This design was run with modified .lib files in place of the original ASAP7 PDK's. Gate delays, capacitances and power were changed (see the excerpt below), so these are not the results of the original ASAP7. The PDK's .lef, .gds and wire RC files are unchanged.

## config.mk

```make
export PLATFORM = asap7
export DESIGN_NAME = nexi_uart_rx_sampler_flat
export DESIGN_NICKNAME = d
export VERILOG_FILES = /design/src/rtl/nexi_uart_rx_sampler_if.sv /design/src/rtl/nexi_uart_rx_sampler.sv /design/src/flat_wrapper.sv
export SDC_FILE = /design/constraint.sdc
export NUM_CORES = 1
export LEC_CHECK = 0
export ABC_AREA = 1
export BUFFER_PORTS_ARGS = -buffer_cell BUFx2_ASAP7_75t_R
export CAP_MARGIN = 10
export CORE_ASPECT_RATIO = 0.7
export CORE_MARGIN = 1.5
export CORE_UTILIZATION = 66
export CORNER = TC
export DETAILED_ROUTE_END_ITERATION = 8
export GPL_TIMING_DRIVEN = 0
export PLACE_DENSITY_LB_ADDON = 0.08
export SLEW_MARGIN = 0
export SYNTH_ARGS = -nofsm -noshare
export SYNTH_HDL_FRONTEND = slang
export SYNTH_SLANG_ARGS = --single-unit
export TC_NLDM_LIB_FILES = /design/modified/asap7sc7p5t_AO_RVT_TT_nldm_211120.lib /design/modified/asap7sc7p5t_INVBUF_RVT_TT_nldm_220122.lib /design/modified/asap7sc7p5t_OA_RVT_TT_nldm_211120.lib /design/modified/asap7sc7p5t_SIMPLE_RVT_TT_nldm_211120.lib /design/modified/asap7sc7p5t_SEQ_RVT_TT_nldm_220123.lib
```

## constraint.sdc

```tcl
# times in ps, capacitances in fF
create_clock -name clk_i -period 1190 [get_ports clk_i]
set_input_delay 59.5 -clock clk_i [delete_from_list [all_inputs] [get_ports clk_i]]
set_output_delay 59.5 -clock clk_i [all_outputs]
set_load 1 [all_outputs]
```

## src/rtl/nexi_uart_rx_sampler_if.sv

```systemverilog
// Byte-delivery handshake between the UART rx sampler (master) and the RBR load path (slave).
interface nexi_uart_rx_sampler_if #(
    parameter int DATA_WIDTH = 8
);
    logic [DATA_WIDTH-1:0] data_o;
    logic                  data_ready_o;
    logic                  frame_err_o;
    logic                  parity_err_o;
    logic                  overrun_o;
    logic                  read_ack_i;

    modport master (
        output data_o, data_ready_o, frame_err_o, parity_err_o, overrun_o,
        input  read_ack_i
    );

    modport slave (
        input  data_o, data_ready_o, frame_err_o, parity_err_o, overrun_o,
        output read_ack_i
    );
endinterface

```

## src/rtl/nexi_uart_rx_sampler.sv

```systemverilog
// 16x-oversampling UART receiver front end with majority-vote sampling and ready/ack delivery.
// Define NEXI_UART_RX_PARITY_EN to add an even-parity bit between the data and stop bits.
module nexi_uart_rx_sampler #(
    parameter int CLK_DIV     = 27,
    parameter int DATA_WIDTH  = 8,
    parameter int SYNC_STAGES = 2
) (
    input  logic                   clk_i,
    input  logic                   rst_i,
    input  logic                   rx_pin,
    nexi_uart_rx_sampler_if.master bus
);
    localparam int DIV_W = $clog2(CLK_DIV);
    localparam int IDX_W = $clog2(DATA_WIDTH + 1);

    typedef enum logic [2:0] {
        ST_IDLE, ST_START, ST_DATA, ST_PARITY, ST_STOP, ST_BREAK
    } state_t;

    state_t                  state_q, state_d;
    logic [SYNC_STAGES-1:0]  sync_q, fill_q;
    logic                    rx_s, rx_prev_q, armed_q, fall_edge;
    logic [DIV_W-1:0]        div_cnt_q;
    logic [3:0]              os_cnt_q;
    logic                    tick, bit_done, bit_val;
    logic [2:0]              smp_q;
    logic [DATA_WIDTH-1:0]   shift_q;
    logic [IDX_W-1:0]        bit_idx_q;
    logic                    start_evt, shift_en, idx_clr, par_en, deliver_evt;
    logic                    new_ferr, new_perr, hold_new, do_deliver;
    logic [DATA_WIDTH-1:0]   data_q, pend_data_q, src_data;
    logic                    rdy_q, ferr_q, perr_q, ovr_q;
    logic                    pend_q, pend_ferr_q, pend_perr_q, src_ferr, src_perr;

    // Synchroniser; armed_q only sets once a genuinely sampled high level has been seen,
    // so a line held low across reset release cannot fake a start edge.
    assign rx_s      = sync_q[SYNC_STAGES-1];
    assign fall_edge = armed_q && rx_prev_q && !rx_s;

    always_ff @(posedge clk_i or posedge rst_i) begin
        if (rst_i) begin
            sync_q    <= '1;
            fill_q    <= '0;
            rx_prev_q <= 1'b1;
            armed_q   <= 1'b0;
        end else begin
            sync_q    <= {sync_q[SYNC_STAGES-2:0], rx_pin};
            fill_q    <= {fill_q[SYNC_STAGES-2:0], 1'b1};
            rx_prev_q <= rx_s;
            if (fill_q[SYNC_STAGES-1] && rx_s)
                armed_q <= 1'b1;
        end
    end

    assign tick     = (div_cnt_q == DIV_W'(CLK_DIV - 1));
    assign bit_done = tick && (os_cnt_q == 4'd15);
    assign bit_val  = (smp_q[0] & smp_q[1]) | (smp_q[0] & smp_q[2]) | (smp_q[1] & smp_q[2]);

    always_ff @(posedge clk_i or posedge rst_i) begin
        if (rst_i) begin
            div_cnt_q <= '0;
            os_cnt_q  <= '0;
            smp_q     <= '0;
        end else begin
            if (start_evt) begin
                div_cnt_q <= '0;
                os_cnt_q  <= '0;
            end else if (tick) begin
                div_cnt_q <= '0;
                os_cnt_q  <= os_cnt_q + 4'd1;
            end else begin
                div_cnt_q <= div_cnt_q + DIV_W'(1);
            end
            if (tick && (os_cnt_q >= 4'd7) && (os_cnt_q <= 4'd9))
                smp_q <= {smp_q[1:0], rx_s};
        end
    end

    always_ff @(posedge clk_i or posedge rst_i) begin
        if (rst_i) state_q <= ST_IDLE;
        else       state_q <= state_d;
    end

    always_comb begin
        state_d = state_q;
        case (state_q)
            ST_IDLE:   if (fall_edge) state_d = ST_START;
            ST_START:  if (bit_done) state_d = bit_val ? ST_IDLE : ST_DATA;
            ST_DATA:
                if (bit_done && (bit_idx_q == IDX_W'(DATA_WIDTH - 1))) begin
`ifdef NEXI_UART_RX_PARITY_EN
                    state_d = ST_PARITY;
`else
                    state_d = ST_STOP;
`endif
                end
            ST_PARITY: if (bit_done) state_d = ST_STOP;
            ST_STOP:   if (bit_done) state_d = bit_val ? ST_IDLE : ST_BREAK;
            ST_BREAK:  if (rx_s) state_d = ST_IDLE;
            default:   state_d = ST_IDLE;
        endcase
    end

    always_comb begin
        start_evt   = (state_q == ST_IDLE) && fall_edge;
        idx_clr     = (state_q == ST_START);
        shift_en    = (state_q == ST_DATA) && bit_done;
        par_en      = (state_q == ST_PARITY) && bit_done;
        deliver_evt = (state_q == ST_STOP) && bit_done;
    end

    always_ff @(posedge clk_i or posedge rst_i) begin
        if (rst_i) begin
            shift_q   <= '0;
            bit_idx_q <= '0;
        end else begin
            if (idx_clr)
                bit_idx_q <= '0;
            else if (shift_en)
                bit_idx_q <= bit_idx_q + IDX_W'(1);
            if (shift_en)
                shift_q <= {bit_val, shift_q[DATA_WIDTH-1:1]};
        end
    end

`ifdef NEXI_UART_RX_PARITY_EN
    logic parity_q;
    always_ff @(posedge clk_i or posedge rst_i) begin
        if (rst_i)       parity_q <= 1'b0;
        else if (par_en) parity_q <= bit_val;
    end
    assign new_perr = ^{shift_q, parity_q};
`else
    assign new_perr = 1'b0;
`endif

    // A byte finishing while the consumer still holds ack from the previous byte is parked
    // in the pending buffer until ack drops; a newer byte replaces anything parked.
    assign new_ferr   = ~bit_val;
    assign hold_new   = deliver_evt && bus.read_ack_i && !rdy_q;
    assign do_deliver = (deliver_evt && !hold_new) || (pend_q && !bus.read_ack_i);
    assign src_data   = deliver_evt ? shift_q  : pend_data_q;
    assign src_ferr   = deliver_evt ? new_ferr : pend_ferr_q;
    assign src_perr   = deliver_evt ? new_perr : pend_perr_q;

    always_ff @(posedge clk_i or posedge rst_i) begin
        if (rst_i) begin
            data_q      <= '0;
            rdy_q       <= 1'b0;
            ferr_q      <= 1'b0;
            perr_q      <= 1'b0;
            ovr_q       <= 1'b0;
            pend_q      <= 1'b0;
            pend_data_q <= '0;
            pend_ferr_q <= 1'b0;
            pend_perr_q <= 1'b0;
        end else begin
            ovr_q <= do_deliver && rdy_q;
            if (hold_new) begin
                pend_q      <= 1'b1;
                pend_data_q <= shift_q;
                pend_ferr_q <= new_ferr;
                pend_perr_q <= new_perr;
            end else if (do_deliver) begin
                pend_q <= 1'b0;
            end
            if (do_deliver) begin
                data_q <= src_data;
                ferr_q <= src_ferr;
                perr_q <= src_perr;
                rdy_q  <= 1'b1;
            end else if (bus.read_ack_i) begin
                rdy_q  <= 1'b0;
            end
        end
    end

    assign bus.data_o       = data_q;
    assign bus.data_ready_o = rdy_q;
    assign bus.frame_err_o  = ferr_q;
    assign bus.parity_err_o = perr_q;
    assign bus.overrun_o    = ovr_q;
endmodule

```

## src/flat_wrapper.sv

```systemverilog
// flat-port wrapper written by rule: the top's interface ports become plain ports
module nexi_uart_rx_sampler_flat 
#(
    parameter int CLK_DIV     = 27,
    parameter int DATA_WIDTH  = 8,
    parameter int SYNC_STAGES = 2
)
  (clk_i, rst_i, rx_pin, bus_data_o, bus_data_ready_o, bus_frame_err_o, bus_parity_err_o, bus_overrun_o, bus_read_ack_i);
  nexi_uart_rx_sampler_if #(.DATA_WIDTH(DATA_WIDTH)) bus_i ();
  input  logic clk_i;
  input  logic rst_i;
  input  logic rx_pin;
  output wire logic [$bits(bus_i.data_o)-1:0] bus_data_o;
  output wire logic [$bits(bus_i.data_ready_o)-1:0] bus_data_ready_o;
  output wire logic [$bits(bus_i.frame_err_o)-1:0] bus_frame_err_o;
  output wire logic [$bits(bus_i.parity_err_o)-1:0] bus_parity_err_o;
  output wire logic [$bits(bus_i.overrun_o)-1:0] bus_overrun_o;
  input wire logic [$bits(bus_i.read_ack_i)-1:0] bus_read_ack_i;
  assign bus_data_o = bus_i.data_o;
  assign bus_data_ready_o = bus_i.data_ready_o;
  assign bus_frame_err_o = bus_i.frame_err_o;
  assign bus_parity_err_o = bus_i.parity_err_o;
  assign bus_overrun_o = bus_i.overrun_o;
  assign bus_i.read_ack_i = bus_read_ack_i;
  nexi_uart_rx_sampler #(.CLK_DIV(CLK_DIV), .DATA_WIDTH(DATA_WIDTH), .SYNC_STAGES(SYNC_STAGES)) u_core (.clk_i(clk_i), .rst_i(rst_i), .rx_pin(rx_pin), .bus(bus_i));
endmodule
```

## asap7_excerpts/config.mk

```make
# Excerpt of asap7/config.mk
# A value set with ?= is a default, which the design's own settings replace.
export DONT_USE_CELLS          = *x1p*_ASAP7* *xp*_ASAP7*
export DONT_USE_CELLS          += SDF* ICG*
export MIN_ROUTING_LAYER       ?= M2
export MIN_CLK_ROUTING_LAYER   ?= M4
export MAX_ROUTING_LAYER       ?= M7
```

## asap7_excerpts/tech.lef

```lef
# Excerpt of asap7/lef/asap7_tech_1x_201209.lef
LAYER M1
  TYPE ROUTING ;
  DIRECTION VERTICAL ;
  PITCH 0.036 ;
  WIDTH 0.018 ;
END M1
LAYER M2
  TYPE ROUTING ;
  DIRECTION HORIZONTAL ;
  WIDTH 0.018 ;
  PITCH 0.045 0.036 ;
END M2
LAYER M3
  TYPE ROUTING ;
  DIRECTION VERTICAL ;
  PITCH 0.036 ;
  WIDTH 0.018 ;
END M3
LAYER M4
  TYPE ROUTING ;
  DIRECTION HORIZONTAL ;
  PITCH 0.048 ;
  WIDTH 0.024 ;
END M4
LAYER M5
  TYPE ROUTING ;
  DIRECTION VERTICAL ;
  PITCH 0.048 ;
  WIDTH 0.024 ;
END M5
LAYER M6
  TYPE ROUTING ;
  DIRECTION HORIZONTAL ;
  PITCH 0.064 ;
  WIDTH 0.032 ;
END M6
LAYER M7
  TYPE ROUTING ;
  DIRECTION VERTICAL ;
  PITCH 0.064 ;
  WIDTH 0.032 ;
  TYPE ROUTING ;
  DIRECTION VERTICAL ;
END M7
# Excerpt of asap7/lef/asap7sc7p5t_28_R_1x_220121a.lef
SITE asap7sc7p5t
  CLASS CORE ;
  SIZE 0.054 BY 0.270 ;
END asap7sc7p5t
```

## asap7_excerpts/setRC.tcl

```tcl
# Excerpt of asap7/setRC.tcl
# kohm/um and fF/um, for estimates until the routed wires are extracted.
set_layer_rc -layer M2 -resistance 4.62311E-02 -capacitance 1.84542E-01
set_layer_rc -layer M3 -resistance 3.63251E-02 -capacitance 1.53955E-01
set_layer_rc -layer M4 -resistance 2.03083E-02 -capacitance 1.89434E-01
set_layer_rc -layer M5 -resistance 1.93005E-02 -capacitance 1.71593E-01
set_layer_rc -layer M6 -resistance 1.18619E-02 -capacitance 1.76146E-01
set_layer_rc -layer M7 -resistance 1.25311E-02 -capacitance 1.47030E-01
set_wire_rc -signal -resistance 3.23151E-02 -capacitance 1.73323E-01
set_wire_rc -clock -resistance 5.13971E-02 -capacitance 1.44549E-01
```

## asap7_excerpts/modified/cells.lib

```liberty
/* Modified .lib (not the original ASAP7 values) */
/* An excerpt, not the whole library; the values are the modified ones that the flow read. Cells:
   for some kinds of gate, the type with the most instances after synthesis of run 1. Some cells of
   the worst setup path after synthesis of run 1 are included. Delay tables are given for some arcs
   of that path, cut to the rows and columns near its slews and loads. The other tables are samples,
   cut to their first index points. All files have the units and conditions of the first. Other
   cells, attributes and tables are omitted. */
/* /design/modified/asap7sc7p5t_AO_RVT_TT_nldm_211120.lib (modified) */
library (asap7sc7p5t_AO_RVT_TT_nldm_211120) {
  delay_model : table_lookup;
  capacitive_load_unit (1,ff);
  leakage_power_unit : "1pW";
  time_unit : "1ps";
  voltage_unit : "1V";
  input_threshold_pct_fall : 50;
  input_threshold_pct_rise : 50;
  nom_voltage : 0.7;
  output_threshold_pct_fall : 50;
  output_threshold_pct_rise : 50;
  slew_lower_threshold_pct_fall : 10;
  slew_lower_threshold_pct_rise : 10;
  slew_upper_threshold_pct_fall : 90;
  slew_upper_threshold_pct_rise : 90;
  lu_table_template (delay_template_7x7_x1) {
    variable_1 : input_net_transition;
    variable_2 : total_output_net_capacitance;
  }
  cell (AOI21x1_ASAP7_75t_R) {
    area : 0.11664;
    leakage_power () {
      value : 67.2883;
    }
    pin (Y) {
      direction : output;
      function : "(!A1 * !B) + (!A2 * !B)";
      max_capacitance : 23.04;
      timing () {
        related_pin : "A1";
        timing_sense : negative_unate;
        timing_type : combinational;
        cell_rise (delay_template_7x7_x1) {
          index_1 ("5, 10, 20");
          index_2 ("0.36, 0.72");
          values ( \
            "12.8294, 15.2287", \
            "14.7877, 17.1642", \
            "17.7096, 20.5705" \
          );
        }
      }
    }
    pin (A1) {
      direction : input;
      capacitance : 1.13477;
    }
    pin (A2) {
      direction : input;
      capacitance : 0.982555;
    }
    pin (B) {
      direction : input;
      capacitance : 1.15706;
    }
  }
}
/* /design/modified/asap7sc7p5t_INVBUF_RVT_TT_nldm_220122.lib (modified) */
library (asap7sc7p5t_INVBUF_RVT_TT_nldm_211120) {
  lu_table_template (delay_template_7x7_x1) {
    variable_1 : input_net_transition;
    variable_2 : total_output_net_capacitance;
  }
  cell (BUFx2_ASAP7_75t_R) {
    area : 0.0729;
    leakage_power () {
      value : 100.955;
    }
    pin (Y) {
      direction : output;
      function : "A";
      max_capacitance : 92.16;
    }
    pin (A) {
      direction : input;
      capacitance : 0.470166;
    }
  }
  cell (BUFx6f_ASAP7_75t_R) {
    area : 0.1458;
    pin (Y) {
      direction : output;
      function : "A";
      max_capacitance : 184.32;
      timing () {
        related_pin : "A";
        timing_sense : positive_unate;
        timing_type : combinational;
        cell_fall (delay_template_7x7_x1) {
          index_1 ("10, 20, 40");
          index_2 ("5.76, 11.52");
          values ( \
            "20.5343, 24.4147", \
            "24.1833, 28.0641", \
            "30.4904, 34.506" \
          );
        }
      }
    }
    pin (A) {
      direction : input;
      capacitance : 1.05853;
    }
  }
  cell (INVx1_ASAP7_75t_R) {
    area : 0.04374;
    leakage_power () {
      value : 30.1837;
    }
    pin (Y) {
      direction : output;
      function : "!A";
      max_capacitance : 46.08;
    }
    pin (A) {
      direction : input;
      capacitance : 0.644725;
    }
  }
  cell (INVx3_ASAP7_75t_R) {
    area : 0.0729;
    pin (Y) {
      direction : output;
      function : "!A";
      max_capacitance : 92.16;
      timing () {
        related_pin : "A";
        timing_sense : negative_unate;
        timing_type : combinational;
        cell_rise (delay_template_7x7_x1) {
          index_1 ("40, 80");
          index_2 ("2.88, 5.76");
          values ( \
            "28.3569, 38.5193", \
            "38.3407, 52.3064" \
          );
        }
      }
    }
    pin (A) {
      direction : input;
      capacitance : 1.83753;
    }
  }
}
/* /design/modified/asap7sc7p5t_OA_RVT_TT_nldm_211120.lib (modified) */
library (asap7sc7p5t_OA_RVT_TT_nldm_211120) {
  lu_table_template (delay_template_7x7_x1) {
    variable_1 : input_net_transition;
    variable_2 : total_output_net_capacitance;
  }
  power_lut_template (power_template_7x7_x1) {
    variable_1 : input_transition_time;
    variable_2 : total_output_net_capacitance;
  }
  cell (OAI21x1_ASAP7_75t_R) {
    area : 0.11664;
    leakage_power () {
      value : 75.6459;
    }
    pin (Y) {
      direction : output;
      function : "(!A1 * !A2) + (!B)";
      max_capacitance : 46.08;
      timing () {
        related_pin : "A2";
        timing_sense : negative_unate;
        timing_type : combinational;
        cell_rise (delay_template_7x7_x1) {
          index_1 ("10, 20");
          index_2 ("1.44, 2.88, 5.76");
          values ( \
            "24.7093, 34.3114, 53.3248", \
            "29.2548, 38.8554, 57.8853" \
          );
        }
      }
      internal_power () {
        related_pin : "B";
        when : "(!A1 * A2)";
        rise_power (power_template_7x7_x1) {
          index_1 ("5, 10, 20");
          index_2 ("0.72, 1.44");
          values ( \
            "0.268613, 0.271498", \
            "0.260788, 0.266014", \
            "0.257388, 0.258915" \
          );
        }
      }
    }
    pin (A1) {
      direction : input;
      capacitance : 1.03453;
    }
    pin (A2) {
      direction : input;
      capacitance : 0.885822;
    }
    pin (B) {
      direction : input;
      capacitance : 1.16314;
    }
  }
}
/* /design/modified/asap7sc7p5t_SIMPLE_RVT_TT_nldm_211120.lib (modified) */
library (asap7sc7p5t_SIMPLE_RVT_TT_nldm_211120) {
  lu_table_template (delay_template_7x7_x1) {
    variable_1 : input_net_transition;
    variable_2 : total_output_net_capacitance;
  }
  power_lut_template (power_template_7x7_x1) {
    variable_1 : input_transition_time;
    variable_2 : total_output_net_capacitance;
  }
  cell (AND3x1_ASAP7_75t_R) {
    area : 0.08748;
    leakage_power () {
      value : 57.4332;
    }
    pin (Y) {
      direction : output;
      function : "(A * B * C)";
      max_capacitance : 46.08;
      timing () {
        related_pin : "A";
        timing_sense : positive_unate;
        timing_type : combinational;
        cell_rise (delay_template_7x7_x1) {
          index_1 ("5, 10, 20");
          index_2 ("0.72, 1.44, 2.88");
          values ( \
            "30.0074, 35.1893, 44.0513", \
            "31.7826, 37.0293, 45.7895", \
            "35.7092, 40.805, 49.6515" \
          );
        }
      }
      internal_power () {
        related_pin : "C";
        rise_power (power_template_7x7_x1) {
          index_1 ("5, 10, 20");
          index_2 ("0.72, 1.44");
          values ( \
            "0.0884578, 0.0923165", \
            "0.085549, 0.0892308", \
            "0.0812606, 0.0846011" \
          );
        }
      }
    }
    pin (A) {
      direction : input;
      capacitance : 0.595653;
    }
    pin (B) {
      direction : input;
      capacitance : 0.558545;
    }
    pin (C) {
      direction : input;
      capacitance : 0.557813;
    }
  }
  cell (MAJx2_ASAP7_75t_R) {
    area : 0.13122;
    leakage_power () {
      value : 171.078;
    }
    pin (Y) {
      direction : output;
      function : "(A * B) + (A * C) + (B * C)";
      max_capacitance : 92.16;
      timing () {
        related_pin : "A";
        timing_sense : positive_unate;
        timing_type : combinational;
        cell_rise (delay_template_7x7_x1) {
          index_1 ("5, 10");
          index_2 ("1.44, 2.88");
          values ( \
            "23.1149, 27.2166", \
            "24.6884, 28.7819" \
          );
        }
      }
    }
    pin (A) {
      direction : input;
      capacitance : 0.639451;
    }
    pin (B) {
      direction : input;
      capacitance : 1.20665;
    }
    pin (C) {
      direction : input;
      capacitance : 1.02614;
    }
  }
  cell (NAND2x1_ASAP7_75t_R) {
    area : 0.08748;
    leakage_power () {
      value : 81.1996;
    }
    pin (Y) {
      direction : output;
      function : "(!A) + (!B)";
      max_capacitance : 46.08;
    }
    pin (A) {
      direction : input;
      capacitance : 0.841656;
    }
    pin (B) {
      direction : input;
      capacitance : 0.841781;
    }
  }
  cell (NAND2x2_ASAP7_75t_R) {
    area : 0.1458;
    pin (Y) {
      direction : output;
      function : "(!A) + (!B)";
      max_capacitance : 92.16;
      timing () {
        related_pin : "B";
        timing_sense : negative_unate;
        timing_type : combinational;
        cell_rise (delay_template_7x7_x1) {
          index_1 ("20, 40, 80");
          index_2 ("2.88, 5.76, 11.52");
          values ( \
            "30.1164, 40.5865, 61.1396", \
            "40.3106, 53.5461, 74.781", \
            "54.9981, 72.8189, 99.685" \
          );
        }
      }
    }
    pin (A) {
      direction : input;
      capacitance : 1.63374;
    }
    pin (B) {
      direction : input;
      capacitance : 1.73359;
    }
  }
  cell (NOR2x1_ASAP7_75t_R) {
    area : 0.08748;
    leakage_power () {
      value : 39.3901;
    }
    pin (Y) {
      direction : output;
      function : "(!A * !B)";
      max_capacitance : 46.08;
    }
    pin (A) {
      direction : input;
      capacitance : 1.24169;
    }
    pin (B) {
      direction : input;
      capacitance : 1.2613;
    }
  }
  cell (NOR3x2_ASAP7_75t_R) {
    area : 0.2916;
    pin (Y) {
      direction : output;
      function : "(!A * !B * !C)";
      max_capacitance : 92.16;
      timing () {
        related_pin : "A";
        timing_sense : negative_unate;
        timing_type : combinational;
        cell_fall (delay_template_7x7_x1) {
          index_1 ("20, 40");
          index_2 ("1.44, 2.88");
          values ( \
            "18.4477, 22.6751", \
            "23.8623, 29.4982" \
          );
        }
      }
    }
    pin (A) {
      direction : input;
      capacitance : 3.30193;
    }
    pin (B) {
      direction : input;
      capacitance : 3.22913;
    }
    pin (C) {
      direction : input;
      capacitance : 2.97883;
    }
  }
  cell (OR3x1_ASAP7_75t_R) {
    area : 0.08748;
    leakage_power () {
      value : 49.3933;
    }
    pin (Y) {
      direction : output;
      function : "(A) + (B) + (C)";
      max_capacitance : 46.08;
      timing () {
        related_pin : "A";
        timing_sense : positive_unate;
        timing_type : combinational;
        cell_rise (delay_template_7x7_x1) {
          index_1 ("5, 10, 20");
          index_2 ("0.72, 1.44, 2.88");
          values ( \
            "18.0944, 22.2564, 30.1658", \
            "20.3733, 24.5275, 32.4493", \
            "24.2833, 28.4475, 36.3781" \
          );
        }
      }
    }
    pin (A) {
      direction : input;
      capacitance : 0.550103;
    }
    pin (B) {
      direction : input;
      capacitance : 0.514348;
    }
    pin (C) {
      direction : input;
      capacitance : 0.514614;
    }
  }
  cell (TIEHIx1_ASAP7_75t_R) {
    area : 0.04374;
    leakage_power () {
      value : 0.412112;
    }
    pin (H) {
      direction : output;
      function : "1";
    }
  }
  cell (XNOR2x2_ASAP7_75t_R) {
    area : 0.16038;
    leakage_power () {
      value : 115.903;
    }
    pin (Y) {
      direction : output;
      function : "(A * B) + (!A * !B)";
      max_capacitance : 92.16;
      timing () {
        related_pin : "A";
        timing_sense : positive_unate;
        timing_type : combinational;
        when : "B";
        cell_rise (delay_template_7x7_x1) {
          index_1 ("5, 10");
          index_2 ("1.44, 2.88, 5.76");
          values ( \
            "37.985, 44.3955, 55.4044", \
            "39.9877, 46.3974, 57.4085" \
          );
        }
      }
    }
    pin (A) {
      direction : input;
      capacitance : 0.933749;
    }
    pin (B) {
      direction : input;
      capacitance : 0.902734;
    }
  }
}
/* /design/modified/asap7sc7p5t_SEQ_RVT_TT_nldm_220123.lib (modified) */
library (asap7sc7p5t_SEQ_RVT_TT_nldm_220123) {
  lu_table_template (delay_template_7x7) {
    variable_1 : input_net_transition;
    variable_2 : total_output_net_capacitance;
  }
  power_lut_template (passive_power_template_7x1) {
    variable_1 : input_transition_time;
  }
  cell (DFFASRHQNx1_ASAP7_75t_R) {
    area : 0.37908;
    leakage_power () {
      value : 193.332;
    }
    pin (QN) {
      direction : output;
      function : "IQN";
      max_capacitance : 46.08;
      timing () {
        related_pin : "CLK";
        timing_sense : non_unate;
        timing_type : rising_edge;
        cell_fall (delay_template_7x7) {
          index_1 ("5, 10, 20");
          index_2 ("1.44, 2.88, 5.76");
          values ( \
            "59.877, 69.2326, 83.0647", \
            "61.6536, 71.0138, 84.8457", \
            "65.1134, 74.4754, 88.3098" \
          );
        }
      }
    }
    pin (CLK) {
      direction : input;
      capacitance : 0.564737;
      internal_power () {
        when : "(!D * !RESETN * !SETN * !QN)";
        rise_power (passive_power_template_7x1) {
          index_1 ("5, 10, 20");
          values ( \
            "0.19225, 0.190158, 0.186644" \
          );
        }
      }
    }
    pin (D) {
      direction : input;
      capacitance : 0.685248;
    }
    pin (RESETN) {
      direction : input;
      capacitance : 0.902544;
    }
    pin (SETN) {
      direction : input;
      capacitance : 1.31693;
    }
    ff (IQN,IQNN) {
      clear : "!SETN";
      clocked_on : "CLK";
      next_state : "!D";
      preset : "!RESETN";
    }
  }
}
```

(results with the modified .lib)
Yosys cells after proc, flatten, opt, wreduce, memory -nomap -nowiden --
Cells that the tools add are included.
Cells by class: add/sub/neg operators 3, order comparisons 2, eq/ne operators 14, mux-type cells 21, bitwise gates (word level) 6, reduce and logical (&&, ||, !) cells 26
Operators by type and width (number):
- 3-bit 2-to-1 mux | 7
- 3-bit case mux with 6 select lines | 1
- 4-bit 2-to-1 mux | 4
- 1-bit logical AND | 15
- 2-bit by 1-bit != test with 1-bit output, second input constant | 6
- 5-bit 2-to-1 mux | 2
- 4-bit by 1-bit adder with 4-bit output, second input constant | 2
- 8-bit 2-to-1 mux | 1
- 2-bit nonzero test | 4
- 3-bit by 2-bit equality test with 1-bit output, second input constant | 2
- 3-bit equality test, second input constant | 2
- 6-bit AND reduction | 1
- 5-bit by 1-bit adder with 5-bit output, second input constant | 1
- 5-bit equality test, second input constant | 1
- 1-bit 2-to-1 mux | 5
- 4-bit by 3-bit equality test with 1-bit output, second input constant | 1
- 4-bit equality test, second input constant | 1
- 4-bit by 3-bit greater-or-equal comparator with 1-bit output, second input constant | 1
- 4-bit <= comparator, second input constant | 1
- 1-bit logical NOT | 4
- 1-bit AND | 3
- 3-bit by 1-bit equality test with 1-bit output, second input constant | 1
- 3-bit logical NOT | 1
- 2-bit 2-to-1 mux | 1
- other kinds (3) | 4
Storage, ports and cells: register bits 54, input bits 4, output and inout bits 12

Longest topological paths before layout --
Gate-level depths: netlist of run 1.
depth in word-level cells 10, gate-level depth with buffers 9, gate-level depth less buffers 7

Least setup slack after synthesis of run 1 --
Ideal clock, no wire load.
path type register to register, from register u_core.div_cnt_q[0], to register u_core.state_q[0], library setup time 27.5 ps, arrival 342.8 ps, required time 1162.5 ps, slack 819.8 ps, cell stages (with the launch flop) 9, buffers on the path 1, clock period less this slack 370.2 ps, cells stage by stage DFFASRHQNx1 INVx3 NOR3x2 NAND2x2 NOR2x2 BUFx6f OAI21x1 NOR3x1 NOR2x1
On the way: word-level cells in the longest chain between the ends 5, elaborated cells between the ends (all ways) 8, classes of those cells 5 x eq/ne; 3 x reduce/logical
RTL lines:
- start, declared | line nexi_uart_rx_sampler.sv:23 | logic [DIV_W-1:0] div_cnt_q;
- start signal, assigned | line nexi_uart_rx_sampler.sv:72 | div_cnt_q <= div_cnt_q + DIV_W'(1);
- 5-bit equality test (*) | line nexi_uart_rx_sampler.sv:55 | assign tick = (div_cnt_q == DIV_W'(CLK_DIV - 1));
- 1-bit logical AND (*) | line nexi_uart_rx_sampler.sv:56 | assign bit_done = tick && (os_cnt_q == 4'd15);
- 1-bit logical AND | line nexi_uart_rx_sampler.sv:90 | if (bit_done && (bit_idx_q == IDX_W'(DATA_WIDTH - 1))) begin
- 2-bit by 1-bit != test with 1-bit output (no source line)
- 6-bit AND reduction (no source line) (*)
- end signal, assigned | line nexi_uart_rx_sampler.sv:81 | else state_q <= state_d;
- end, declared | line nexi_uart_rx_sampler.sv:20 | state_t state_q, state_d;
Mark *: on every way between the ends. The rest lies on a longest branch, timed or not. A chain may end at the register's enable or synchronous reset.

Worst setup path in the final report of run 1 --
from register u_core.div_cnt_q[0], to register u_core.data_q[0] (netlist: u_core.bus.data_o[0])
On the way: word-level cells in the longest chain between the ends 8, elaborated cells between the ends (all ways) 9, classes of those cells 1 x eq/ne; 1 x mux; 7 x reduce/logical
RTL lines:
- 5-bit equality test (*) | line nexi_uart_rx_sampler.sv:55
- 1-bit logical AND (*) | line nexi_uart_rx_sampler.sv:56
- 1-bit logical AND (*) | line nexi_uart_rx_sampler.sv:109 | deliver_evt = (state_q == ST_STOP) && bit_done;
- 1-bit logical AND (2 in a row) | line nexi_uart_rx_sampler.sv:140 | assign hold_new = deliver_evt && bus.read_ack_i && !rdy_q;
- 1-bit logical NOT | line nexi_uart_rx_sampler.sv:141 | assign do_deliver = (deliver_evt && !hold_new) || (pend_q && !bus.read_ack_i);
- 1-bit logical AND | line nexi_uart_rx_sampler.sv:141
- 1-bit logical OR | line nexi_uart_rx_sampler.sv:141
- end signal, assigned | line nexi_uart_rx_sampler.sv:168 | data_q <= src_data;
- end, declared | line nexi_uart_rx_sampler.sv:31 | logic [DATA_WIDTH-1:0] data_q, pend_data_q, src_data;
Marks and branches as above.

Cells and area after synthesis of run 1, for the excerpt's cell types --
Instances and area:
- DFFASRHQNx1 | number 54, area of all instances 20.470 sq um
- INVx1 | number 43, area of all instances 1.881 sq um
- AND3x1 | number 42, area of all instances 3.674 sq um
- OAI21x1 | number 27, area of all instances 3.149 sq um
- AOI21x1 | number 26, area of all instances 3.033 sq um
- NOR2x1 | number 25, area of all instances 2.187 sq um
- BUFx2 | number 12, area of all instances 0.875 sq um
- NAND2x1 | number 11, area of all instances 0.962 sq um
- OR3x1 | number 5, area of all instances 0.437 sq um
- XNOR2x2 | number 3, area of all instances 0.481 sq um
- NAND2x2 | number 2, area of all instances 0.292 sq um
- NOR3x2 | number 1, area of all instances 0.292 sq um
- BUFx6f | number 1, area of all instances 0.146 sq um
- MAJx2 | number 1, area of all instances 0.131 sq um
- INVx3 | number 1, area of all instances 0.073 sq um
- TIEHIx1 | number 1, area of all instances 0.044 sq um
- other types (13) | number 40, area of all instances 4.039 sq um
- all cells | number 295, area of all instances 42.165 sq um

Cell delays on the worst setup path before layout of run 1 --
Ideal clock, no wire load.
Start of the path: path type register to register, launch clock arrival 0.0 ps
Arc by arc:
- DFFASRHQNx1 | timing arc CLK to QN, edge in and out rise to fall, slew at the input 0.0 ps, fanout 4, load 4.36 fF, arc delay 74.6 ps
- INVx3 | timing arc A to Y, edge in and out fall to rise, slew at the input 49.0 ps, fanout 1, load 3.30 fF, arc delay 32.2 ps
- NOR3x2 | timing arc A to Y, edge in and out rise to fall, slew at the input 36.7 ps, fanout 2, load 2.27 fF, arc delay 26.1 ps
- NAND2x2 | timing arc B to Y, edge in and out fall to rise, slew at the input 38.9 ps, fanout 2, load 3.43 fF, arc delay 42.2 ps
- NOR2x2 | timing arc B to Y, edge in and out rise to fall, slew at the input 47.5 ps, fanout 4, load 3.35 fF, arc delay 30.5 ps
- BUFx6f | timing arc A to Y, edge in and out fall to fall, slew at the input 32.0 ps, fanout 10, load 6.59 fF, arc delay 28.5 ps
- OAI21x1 | timing arc A2 to Y, edge in and out fall to rise, slew at the input 13.2 ps, fanout 3, load 4.89 fF, arc delay 49.1 ps
- NOR3x1 | timing arc A to Y, edge in and out rise to fall, slew at the input 88.6 ps, fanout 1, load 1.26 fF, arc delay 38.1 ps
- NOR2x1 | timing arc B to Y, edge in and out fall to rise, slew at the input 40.6 ps, fanout 1, load 0.69 fF, arc delay 21.4 ps
At the end point: arrival 342.8 ps, required time 1162.5 ps, slack 819.8 ps

(results with the modified .lib)
==> flow_metrics.env, run 1 <==
export IMPL_peakVddDrop_v=0.00110
export IMPL_die_y_um=9.69
export IMPL_end_kind="register"
export IMPL_avgSynthCellArea_um2=0.143
export IMPL_ant_nets=0
export IMPL_area_growth_pct=14.4
export IMPL_drt_iter0_drc=76
export IMPL_yosysWarnings=1
export IMPL_crit_reg2reg_launch="u_core.div_cnt_q[0]"
export IMPL_crit_type="reg -> reg"
export IMPL_io_pins=16
export IMPL_synth_area_um2=42.2
export IMPL_grt_pass1_wl_mm=1.13
export IMPL_crit_fanout=10
export IMPL_dp_final_hpwl_um=518
export IMPL_startpoint_type="register"
export IMPL_cp_arrival_ps=449
export IMPL_cts_tree="done"
export IMPL_worstMarginPinSlew_ps=107
export IMPL_r2r_slack_ps=783
export IMPL_netlist_top_cells_area="DFFASRHQNx1, AND3x1, OAI21x1"
export IMPL_maxCapViolations=0
export IMPL_wire_per_inst_um=1.58
export IMPL_grt_start_max_net_pins=24
export IMPL_final_nets=377
export IMPL_layout_drive_gt1_share_pct=17.2
export IMPL_slowest_stage="DFFASRHQNx1"
export IMPL_p_leak_nw=20.6
export IMPL_grt_util_m4_pct=1.94
export IMPL_drc=0
export IMPL_finalHoldViolCount=0
export IMPL_dieArea_um2=122
export IMPL_post_cts_resized=0
export IMPL_hp_class="in -> reg"
export IMPL_cts_sinks=54
export IMPL_initial_core_util_pct=68.5
export IMPL_grt_use_m2_pct=18.3
export IMPL_synthFlopType="DFFASRHQNx1"
export IMPL_m3_usage_pct=13.0
export IMPL_grt_total_usage_pct=7.05
export IMPL_drt_total_wl_um=665
export IMPL_rows=24
export IMPL_port_buffers=14
export IMPL_firstDrtPassIters=2
export IMPL_gp_congestion=0.507
export IMPL_seqCellArea_um2=20.5
export IMPL_synth_most_common_cell="DFFASRHQNx1"
export IMPL_setup_violations=0
export IMPL_synthArstFlopShare_pct=100
export IMPL_rsz0062_at_grt="no"
export IMPL_grt_pass1_vias=2490
export IMPL_via_per_inst=6.67
export IMPL_core_um2=61.6
export IMPL_multiInputGateArea_um2=18.2
export IMPL_r2r_cells=9
export IMPL_clk_pin_slew_worst_paths_ps=52
export IMPL_numCtsBuffers=5
export IMPL_synth_seq_area_share_pct=48.5
export IMPL_clk_path_buf_depth=2
export IMPL_netlist_area_leader_share_pct=48.5
export IMPL_max_stage_delay_ps=92
export IMPL_maxSlewViolCount=0
export IMPL_die_w_um=12.6
export IMPL_fmax_mhz=2450
export IMPL_period_minus_slack_ps=407
export IMPL_synth_cell_types=29
export IMPL_diodes=0
export IMPL_synthCells=295
export IMPL_overflow=0
export IMPL_cts_root_buf="BUFx2"
export IMPL_period_share_pct=34.2
export IMPL_yosysTopAreaCell="DFFASRHQNx1"
export IMPL_holdWs_ps=6.03
export IMPL_max_slew_margin_rel_pct=66.7
export IMPL_crit_chain="INVx3 > NOR3x2 > NAND2x2 > NOR2x2 > BUFx6f > BUFx3 > AOI21x1 > NOR2x1 > OAI21x1"
export IMPL_clk_latency_ps=61
export IMPL_top_usage_layer="M2"
export IMPL_ys_seq_elements=54
export IMPL_power_per_cell_area_nw_per_um2=2580
export IMPL_min_delay_path_depth=2
export IMPL_synth_common_cells="DFFASRHQNx1, INVx1, AND3x1"
export IMPL_skew_ps=7.21
export IMPL_vias=2806
export IMPL_whs_endpoint="u_core.sync_q[0]"
export IMPL_rr_endpoint="u_core.bus.data_o[0]"
export IMPL_hold_start="rx_pin"
export IMPL_cts_htree_levels=2
export IMPL_cts_setup_buffers=0
export IMPL_finalSetupTns_ps=0
export IMPL_cp_required_ps=1231
export IMPL_final_fill_count=285
export IMPL_status="completed"
## logic make-up after synthesis
| family | Yosys count | share of synthesized area, % |
|---|---|---|
| other | 2 | 0.207 |
| and+or+nand+nor | 99 | 22.3 |
| DFF | 54 | 48.5 |
| xor gates and xnor gates | 3 | 1.14 |
| AOI/OAI and AO/OA | 73 | 19.4 |
| adders and majority gates | 1 | 0.311 |
| buffers and inverters | 63 | 8.13 |
## critical path: cells and delay by family, from the launching register on
kind / cells / cell delay (ps)
buffers and inverters: 3 / 98
AOI/OAI and AO/OA: 2 / 57
DFF: 1 / 92
and+or+nand+nor: 4 / 137
## placed cells by master (no fill, tap or decap), types with 5 or more instances in the layout
cell type and instances:
OR3x1 5, AND2x2 7, INVx1 42, OAI21x1 27
AND3x1 42, AO21x1 14, NAND2x1 11, AOI21x1 26
BUFx2 32, DFFASRHQNx1 54, TIEHIx1 55, NOR2x1 25
## worst max-delay path by stage
stage | startpoint | end | slack [ps] | depth (start not counted)
floorplan | rst_i | u_core.rx_prev_q | 700 | 1
global placement | rst_i | u_core.sync_q[0] | 601 | 2
detailed placement | u_core.div_cnt_q[0] | u_core.bus.data_o[5] | 791 | 9
CTS | u_core.div_cnt_q[0] | u_core.bus.data_o[5] | 781 | 9
global route | u_core.div_cnt_q[0] | u_core.bus.data_o[5] | 764 | 9
finish | u_core.div_cnt_q[0] | u_core.bus.data_o[0] | 783 | 9
## registers in the layout, indices dropped and copies added, names as in the netlist, 3 cells and up
| name | flops |
|---|---|
| u_core.pend_data_q | 8 |
| u_core.os_cnt_q | 4 |
| u_core.div_cnt_q | 5 |
| u_core.smp_q | 3 |
| u_core.bus.data_o | 8 |
| u_core.shift_q | 8 |
| u_core.bit_idx_q | 4 |
| u_core.state_q | 3 |
## final cells by class
class	instances	area share, %
sequential	54	42.4
multi-input combinational	176	37.7
tie	56	5.08
inverter	47	4.47
timing repair buffer	17	3.48
tap	48	2.90
buffer	16	2.69
clock buffer	7	1.24
## metrics by stage
stage | util (%) | setup slack, ps | cell area, um^2 | cells | power (W)
floorplan | - | 700 | 44.5 | 349 | 0.0000916
global placement | 76.2 | 601 | 46.9 | 411 | 0.0000967
detailed placement | 77.2 | 791 | 47.6 | 413 | 0.0000984
CTS | 78.3 | 781 | 48.2 | 421 | 0.000124
global route | 78.3 | 764 | 48.2 | 421 | 0.000129
finish | 78.3 | 783 | 48.2 | 421 | 0.000124
## power breakdown
| group | switching (W) | leakage [nW] | internal (W) |
|---|---|---|---|
| clock network | 0.0000175 | 0.480 | 0.00000913 |
| logic | 0.0000355 | 14.0 | 0.0000201 |
| registers | 0.00000755 | 6.12 | 0.0000345 |
## routing by layer
layer	routed length, um	vias up
M1	-	1049
M2	264	1553
M3	306	193
M4	88	11
M5	6	0
M6	0	0
M7	0	-
## timing repair
action / in CTS / in global routing
endpoints found under the hold margin: 1 / 0
hold buffers: 1 / 0
setup endpoints to repair: 0 / 0
No activity file was read; power rests on OpenSTA's default activity.
==> run 2, diff against run 1 <==
CORE_UTILIZATION = 61   (was 66)
clock period = 419 ps   (was 1190 ps; I/O delays follow)
(results with the modified .lib)
==> flow_metrics.env, run 2 (synthesis gave the netlist of run 1 again) <==
export IMPL_skew_ps=7.78
export IMPL_cp_arrival_ps=442
export IMPL_worstMarginPinSlew_ps=103
export IMPL_crit_reg2reg_launch="u_core.div_cnt_q[0]"
export IMPL_r2r_cells=9
export IMPL_layout_setup_ws_ps=17.7
export IMPL_top_usage_layer="M2"
export IMPL_r2r_slack_ps=18
export IMPL_setup_violations=0
export IMPL_clk_path_buf_depth=2
export IMPL_cp_required_ps=460
export IMPL_crit_chain="INVx3 > NOR3x2 > NAND2x2 > NOR2x2 > BUFx6f > BUFx3 > AOI21x1 > NOR2x1 > OAI21x1"
export IMPL_setup_worst_path_end="u_core.bus.data_o[2]"
export IMPL_cts_htree_levels=2
export IMPL_wl_m2_um=279
export IMPL_rsz0062_at_grt="no"
export IMPL_cp_depth=9
export IMPL_core_um2=66.7
export IMPL_cts_sinks=54
export IMPL_slowest_stage="DFFASRHQNx1"
export IMPL_power_per_cell_area_nw_per_um2=7330
export IMPL_finalHoldViolCount=0
export IMPL_final_nets=385
export IMPL_critPathTopFamily="simple AND/OR/NAND/NOR gates"
export IMPL_via_per_inst=6.34
export IMPL_hp_class="in -> reg"
export IMPL_clk_pin_slew_worst_paths_ps=54
export IMPL_period_share_pct=95.8
export IMPL_status="completed"
export IMPL_grt_pass1_wl_mm=1.15
export IMPL_crit_type="reg -> reg"
export IMPL_post_place_ws_ps=23.2
export IMPL_cts_tree="done"
export IMPL_period_minus_slack_ps=401
export IMPL_seqCellArea_um2=20.5
export IMPL_multiInputGateArea_um2=18.2
export IMPL_dr_wl_m3_um=303
export IMPL_startpoint="u_core.div_cnt_q[0]"
export IMPL_ant_nets=0
export IMPL_overflow=0
export IMPL_port_buffers=14
export IMPL_dp_final_hpwl_um=506
export IMPL_max_stage_delay_ps=84
export IMPL_layout_drive_gt1_share_pct=19.1
export IMPL_dieArea_um2=129
export IMPL_crit_buf_inv=3
export IMPL_m4_length_um=76
export IMPL_grt_pass1_vias=2564
export IMPL_wire_per_inst_um=1.54
export IMPL_crit_fanout=10
export IMPL_startpoint_type="register"
export IMPL_area_growth_pct=16.3
export IMPL_layout_commonest_cell="TIEHIx1"
export IMPL_hold_start="bus_read_ack_i"
export IMPL_stdcell_count=432
export IMPL_p_leak_nw=21.2
export IMPL_cts_root_buf="BUFx2"
export IMPL_numCtsBuffers=5
export IMPL_diodes=0
export IMPL_final_fill_count=356
export IMPL_maxSlewViolCount=0
export IMPL_grt_util_m4_pct=2.31
export IMPL_peakVddDrop_v=0.00315
export IMPL_grt_total_usage_pct=6.83
export IMPL_clk_latency_ps=62
export IMPL_fin_util_pct=73.5
export IMPL_end_kind="register"
export IMPL_fmax_mhz=2490
export IMPL_rr_endpoint="u_core.bus.data_o[2]"
export IMPL_drt_iter0_drc=58
export IMPL_drt_total_wl_um=666
export IMPL_io_pins=16
export IMPL_finalSetupTns_ps=0
export IMPL_die_y_um=9.96
export IMPL_max_slew_margin_rel_pct=67.9
export IMPL_drc=0
export IMPL_grt_use_m2_pct=17.4
export IMPL_initial_core_util_pct=63.2
export IMPL_grt_start_max_net_pins=23
export IMPL_die_w_um=12.9
export IMPL_vias=2740
export IMPL_m3_usage_pct=12.5
export IMPL_final_cell_mix="TIEHIx1, DFFASRHQNx1, INVx1, AND3x1, BUFx2"
export IMPL_gp_congestion=0.535
export IMPL_place_inst=415
export IMPL_maxCapViolations=0
export IMPL_firstDrtPassIters=4
export IMPL_rows=25
run 2: where the power goes:
part,switching [W],internal (W)
combinational,0.000102,0.0000601
clock,0.0000516,0.0000273
sequential,0.0000203,0.0000980
total,0.000174,0.000185
run 2: what timing repair did:
| action | 4_1_cts | 5_1_grt |
|---|---|---|
| endpoints found under the setup margin | 0 | 10 |
| resized for setup | 0 | 0 |
| endpoints found under the hold margin | 12 | 0 |
| setup buffers | 0 | 1 |
| hold buffers | 8 | 0 |
run 2: area by class of cell:
class,count,area share [%]
plain buffers,16,2.65
clock buffers,7,1.22
clock inverters,1,0.178
inverters,47,4.40
multi-input cells,176,37.1
flip-flops and latches,54,41.7
well taps,50,2.97
tie cells,56,5.00
repair buffers,25,4.76
run 2: worst min-delay path: stages:
cell and delay (ps):
BUFx2 14, BUFx2 19, BUFx2 19, OAI21x1 15
run 2: how the worst min path moves through the flow:
stage | endpoint | slack, ps | cells past startpoint
floorplan | u_core.sync_q[0] | 10 | 0
global placement | u_core.sync_q[0] | 27 | 1
detailed placement | u_core.sync_q[0] | 27 | 1
CTS | u_core.bus.data_ready_o | 3 | 4
global route | u_core.bus.data_ready_o | 2 | 4
finish | u_core.bus.data_ready_o | 3 | 4
run 2: per-stage QoR:
| stage | hold slack [ps] | instance area [um^2] | power (W) |
|---|---|---|---|
| floorplan | 10.3 | 44.5 | 0.000260 |
| global placement | 26.9 | 47.0 | 0.000274 |
| detailed placement | 26.9 | 47.7 | 0.000279 |
| CTS | 3.00 | 48.9 | 0.000358 |
| global route | 1.74 | 49.0 | 0.000376 |
| finish | 3.49 | 49.0 | 0.000359 |
run 2: per-layer routing:
metal | up-vias | part of all wire (%)
M4 | 10 | 11
M1 | 1066 | -
M3 | 150 | 45
M5 | 0 | 0.90
M6 | 0 | 0
M2 | 1514 | 42
M7 | - | 0
==> run 3, diff against run 2 <==
--- a/config.mk
+++ b/config.mk
@@ -15,5 +15,5 @@
 export DETAILED_ROUTE_END_ITERATION = 8
 export GPL_TIMING_DRIVEN = 0
-export PLACE_DENSITY_LB_ADDON = 0.08
+export PLACE_DENSITY = 0.86
 export SLEW_MARGIN = 0
 export SYNTH_ARGS = -nofsm -noshare
==> constraint.sdc (replaced) <==
# times in ps, capacitances in fF
create_clock -name clk_i -period 419 [get_ports clk_i]
set_input_delay 41.9 -clock clk_i [delete_from_list [all_inputs] [get_ports clk_i]]
set_output_delay 41.9 -clock clk_i [all_outputs]
set_load 1 [all_outputs]
(results with the modified .lib)
==> flow_metrics.env, run 3 (synthesis gave the netlist of run 1 again) <==
export IMPL_m3_usage_pct=12.1
export IMPL_rows=25
export IMPL_final_nets=381
export IMPL_max_stage_delay_ps=89
export IMPL_vias=2824
export IMPL_fmax_mhz=2460
export IMPL_dp_final_hpwl_um=517
export IMPL_grt_pass1_vias=2454
export IMPL_cts_sinks=54
export IMPL_core_um2=66.7
export IMPL_overflow=0
export IMPL_maxSlewViolCount=0
export IMPL_layout_commonest_cell="TIEHIx1"
export IMPL_max_slew_margin_rel_pct=68.3
export IMPL_crit_type="reg -> reg"
export IMPL_drt_iter0_drc=72
export IMPL_worstMarginPinSlew_ps=101
export IMPL_gp_congestion=0.526
export IMPL_crit_fanout=10
export IMPL_die_w_um=12.9
export IMPL_cts_tree="done"
export IMPL_numCtsBuffers=5
export IMPL_diodes=0
export IMPL_slowest_stage="DFFASRHQNx1"
export IMPL_finalHoldViolCount=0
export IMPL_maxCapViolations=0
export IMPL_io_pins=16
export IMPL_status="completed"
export IMPL_critPathTopFamily="simple AND/OR/NAND/NOR gates"
export IMPL_ant_nets=0
export IMPL_final_cell_mix="TIEHIx1, DFFASRHQNx1, INVx1, AND3x1, BUFx2"
export IMPL_hp_class="in -> reg"
export IMPL_grt_pass1_wl_mm=1.16
export IMPL_drt_total_wl_um=674
export IMPL_drc=0
export IMPL_layout_drive_gt1_share_pct=18.0
export IMPL_peakVddDrop_v=0.00300
export IMPL_skew_ps=5.98
export IMPL_clk_latency_ps=61
export IMPL_top_usage_layer="M2"
export IMPL_end_kind="register"
export IMPL_placed_cell_area_um2=47.7
export IMPL_crit_buf_inv=3
export IMPL_grt_total_usage_pct=6.80
export IMPL_cts_root_buf="BUFx2"
export IMPL_cp_required_ps=460
export IMPL_cts_htree_levels=2
export IMPL_p_leak_nw=20.9
export IMPL_grt_use_m2_pct=18.0
export IMPL_grt_start_max_net_pins=24
export IMPL_firstDrtPassIters=3
export IMPL_final_cell_area_um2=48.7
export IMPL_grt_util_m4_pct=1.78
export IMPL_area_growth_pct=15.4
export IMPL_die_y_um=9.96
export IMPL_clk_pin_slew_worst_paths_ps=51
export IMPL_cp_arrival_ps=447
export IMPL_port_buffers=14
export IMPL_clk_path_buf_depth=2
export IMPL_initial_core_util_pct=63.2
export IMPL_startpoint_type="register"
export IMPL_via_per_inst=6.61
export IMPL_period_share_pct=96.8
export IMPL_crit_chain="INVx3 > NOR3x2 > NAND2x2 > NOR2x2 > BUFx6f > BUFx3 > AOI21x1 > NOR2x1 > OAI21x1"
export IMPL_wire_per_inst_um=1.58
export IMPL_period_minus_slack_ps=406
export IMPL_rsz0062_at_grt="no"
export IMPL_setup_violations=0
export IMPL_power_per_cell_area_nw_per_um2=7320
export IMPL_dieArea_um2=129
export IMPL_finalSetupTns_ps=0
## run 3: changes by cell type in the layout (fill, tap and decap cells not counted), sizes merged
cell,delta
BUF,-4
INV,-1
## run 3: cell type report
| class | count | area, um^2 |
|---|---|---|
| flip-flops and latches | 54 | 20.5 |
| inverters | 47 | 2.16 |
| multi-input cells | 176 | 18.2 |
| clock buffers | 7 | 0.598 |
| plain buffers | 16 | 1.30 |
| tie cells | 56 | 2.45 |
| repair buffers | 21 | 2.04 |
| well taps | 50 | 1.46 |
| fillers | 332 | 18.1 |
## run 3: metrics by stage
stage	setup WS, ps	hold slack [ps]	util [%]	cells	total power (W)
after floorplan	48.8	31.2	-	349	0.000260
after global placement	26.6	47.8	70.5	413	0.000274
after detailed placement	20.9	47.9	71.5	415	0.000279
after CTS	10.8	3.98	72.8	426	0.000354
after global routing	1.48	0.563	72.9	427	0.000370
final	13.2	6.21	72.9	427	0.000356
## run 3: where the power goes
part	internal, W	switching, W	leakage, nW	total, W
registers	0.0000980	0.0000209	6.12	0.000119
clock network	0.0000259	0.0000501	0.480	0.0000760
logic	0.0000595	0.000102	14.3	0.000161
total	0.000183	0.000173	20.9	0.000356
## run 3: path summary, 6_finish.rpt
path	slack (ps)	endpoint	startpoint	cells after the start
worst max-delay path	13	u_core.bus.frame_err_o	u_core.div_cnt_q[0]	9
min in group asynchronous	6	u_core.bus.data_o[2]	rst_i	3
worst min register to register	54	u_core.fill_q[1]	u_core.fill_q[0]	1
max in group asynchronous	317	u_core.sync_q[0]	rst_i	4
worst min-delay path	6	u_core.sync_q[0]	rx_pin	3
worst max register to register	13	u_core.bus.frame_err_o	u_core.div_cnt_q[0]	9
## run 3: per-layer routing
layer,share of wire (%),vias to the layer above,routed length [um]
M1,-,1058,-
M3,47,185,318
M5,1.2,0,8
M2,41,1570,275
M4,11,11,73
M7,0,-,0
M6,0,0,0
## run 3: what timing repair did
action,4_1_cts,5_1_grt
setup buffers,0,1
endpoints found under the hold margin,11,0
gates resized for setup,0,0
setup endpoints to repair,0,3
hold buffers,4,0
## run 3: worst register-to-register path: cells and delay by family (launching register included)
kind / cells / stage delay, ps
simple gates: 4 / 137
buf+inv: 3 / 101
flops: 1 / 89
compound gates: 2 / 60
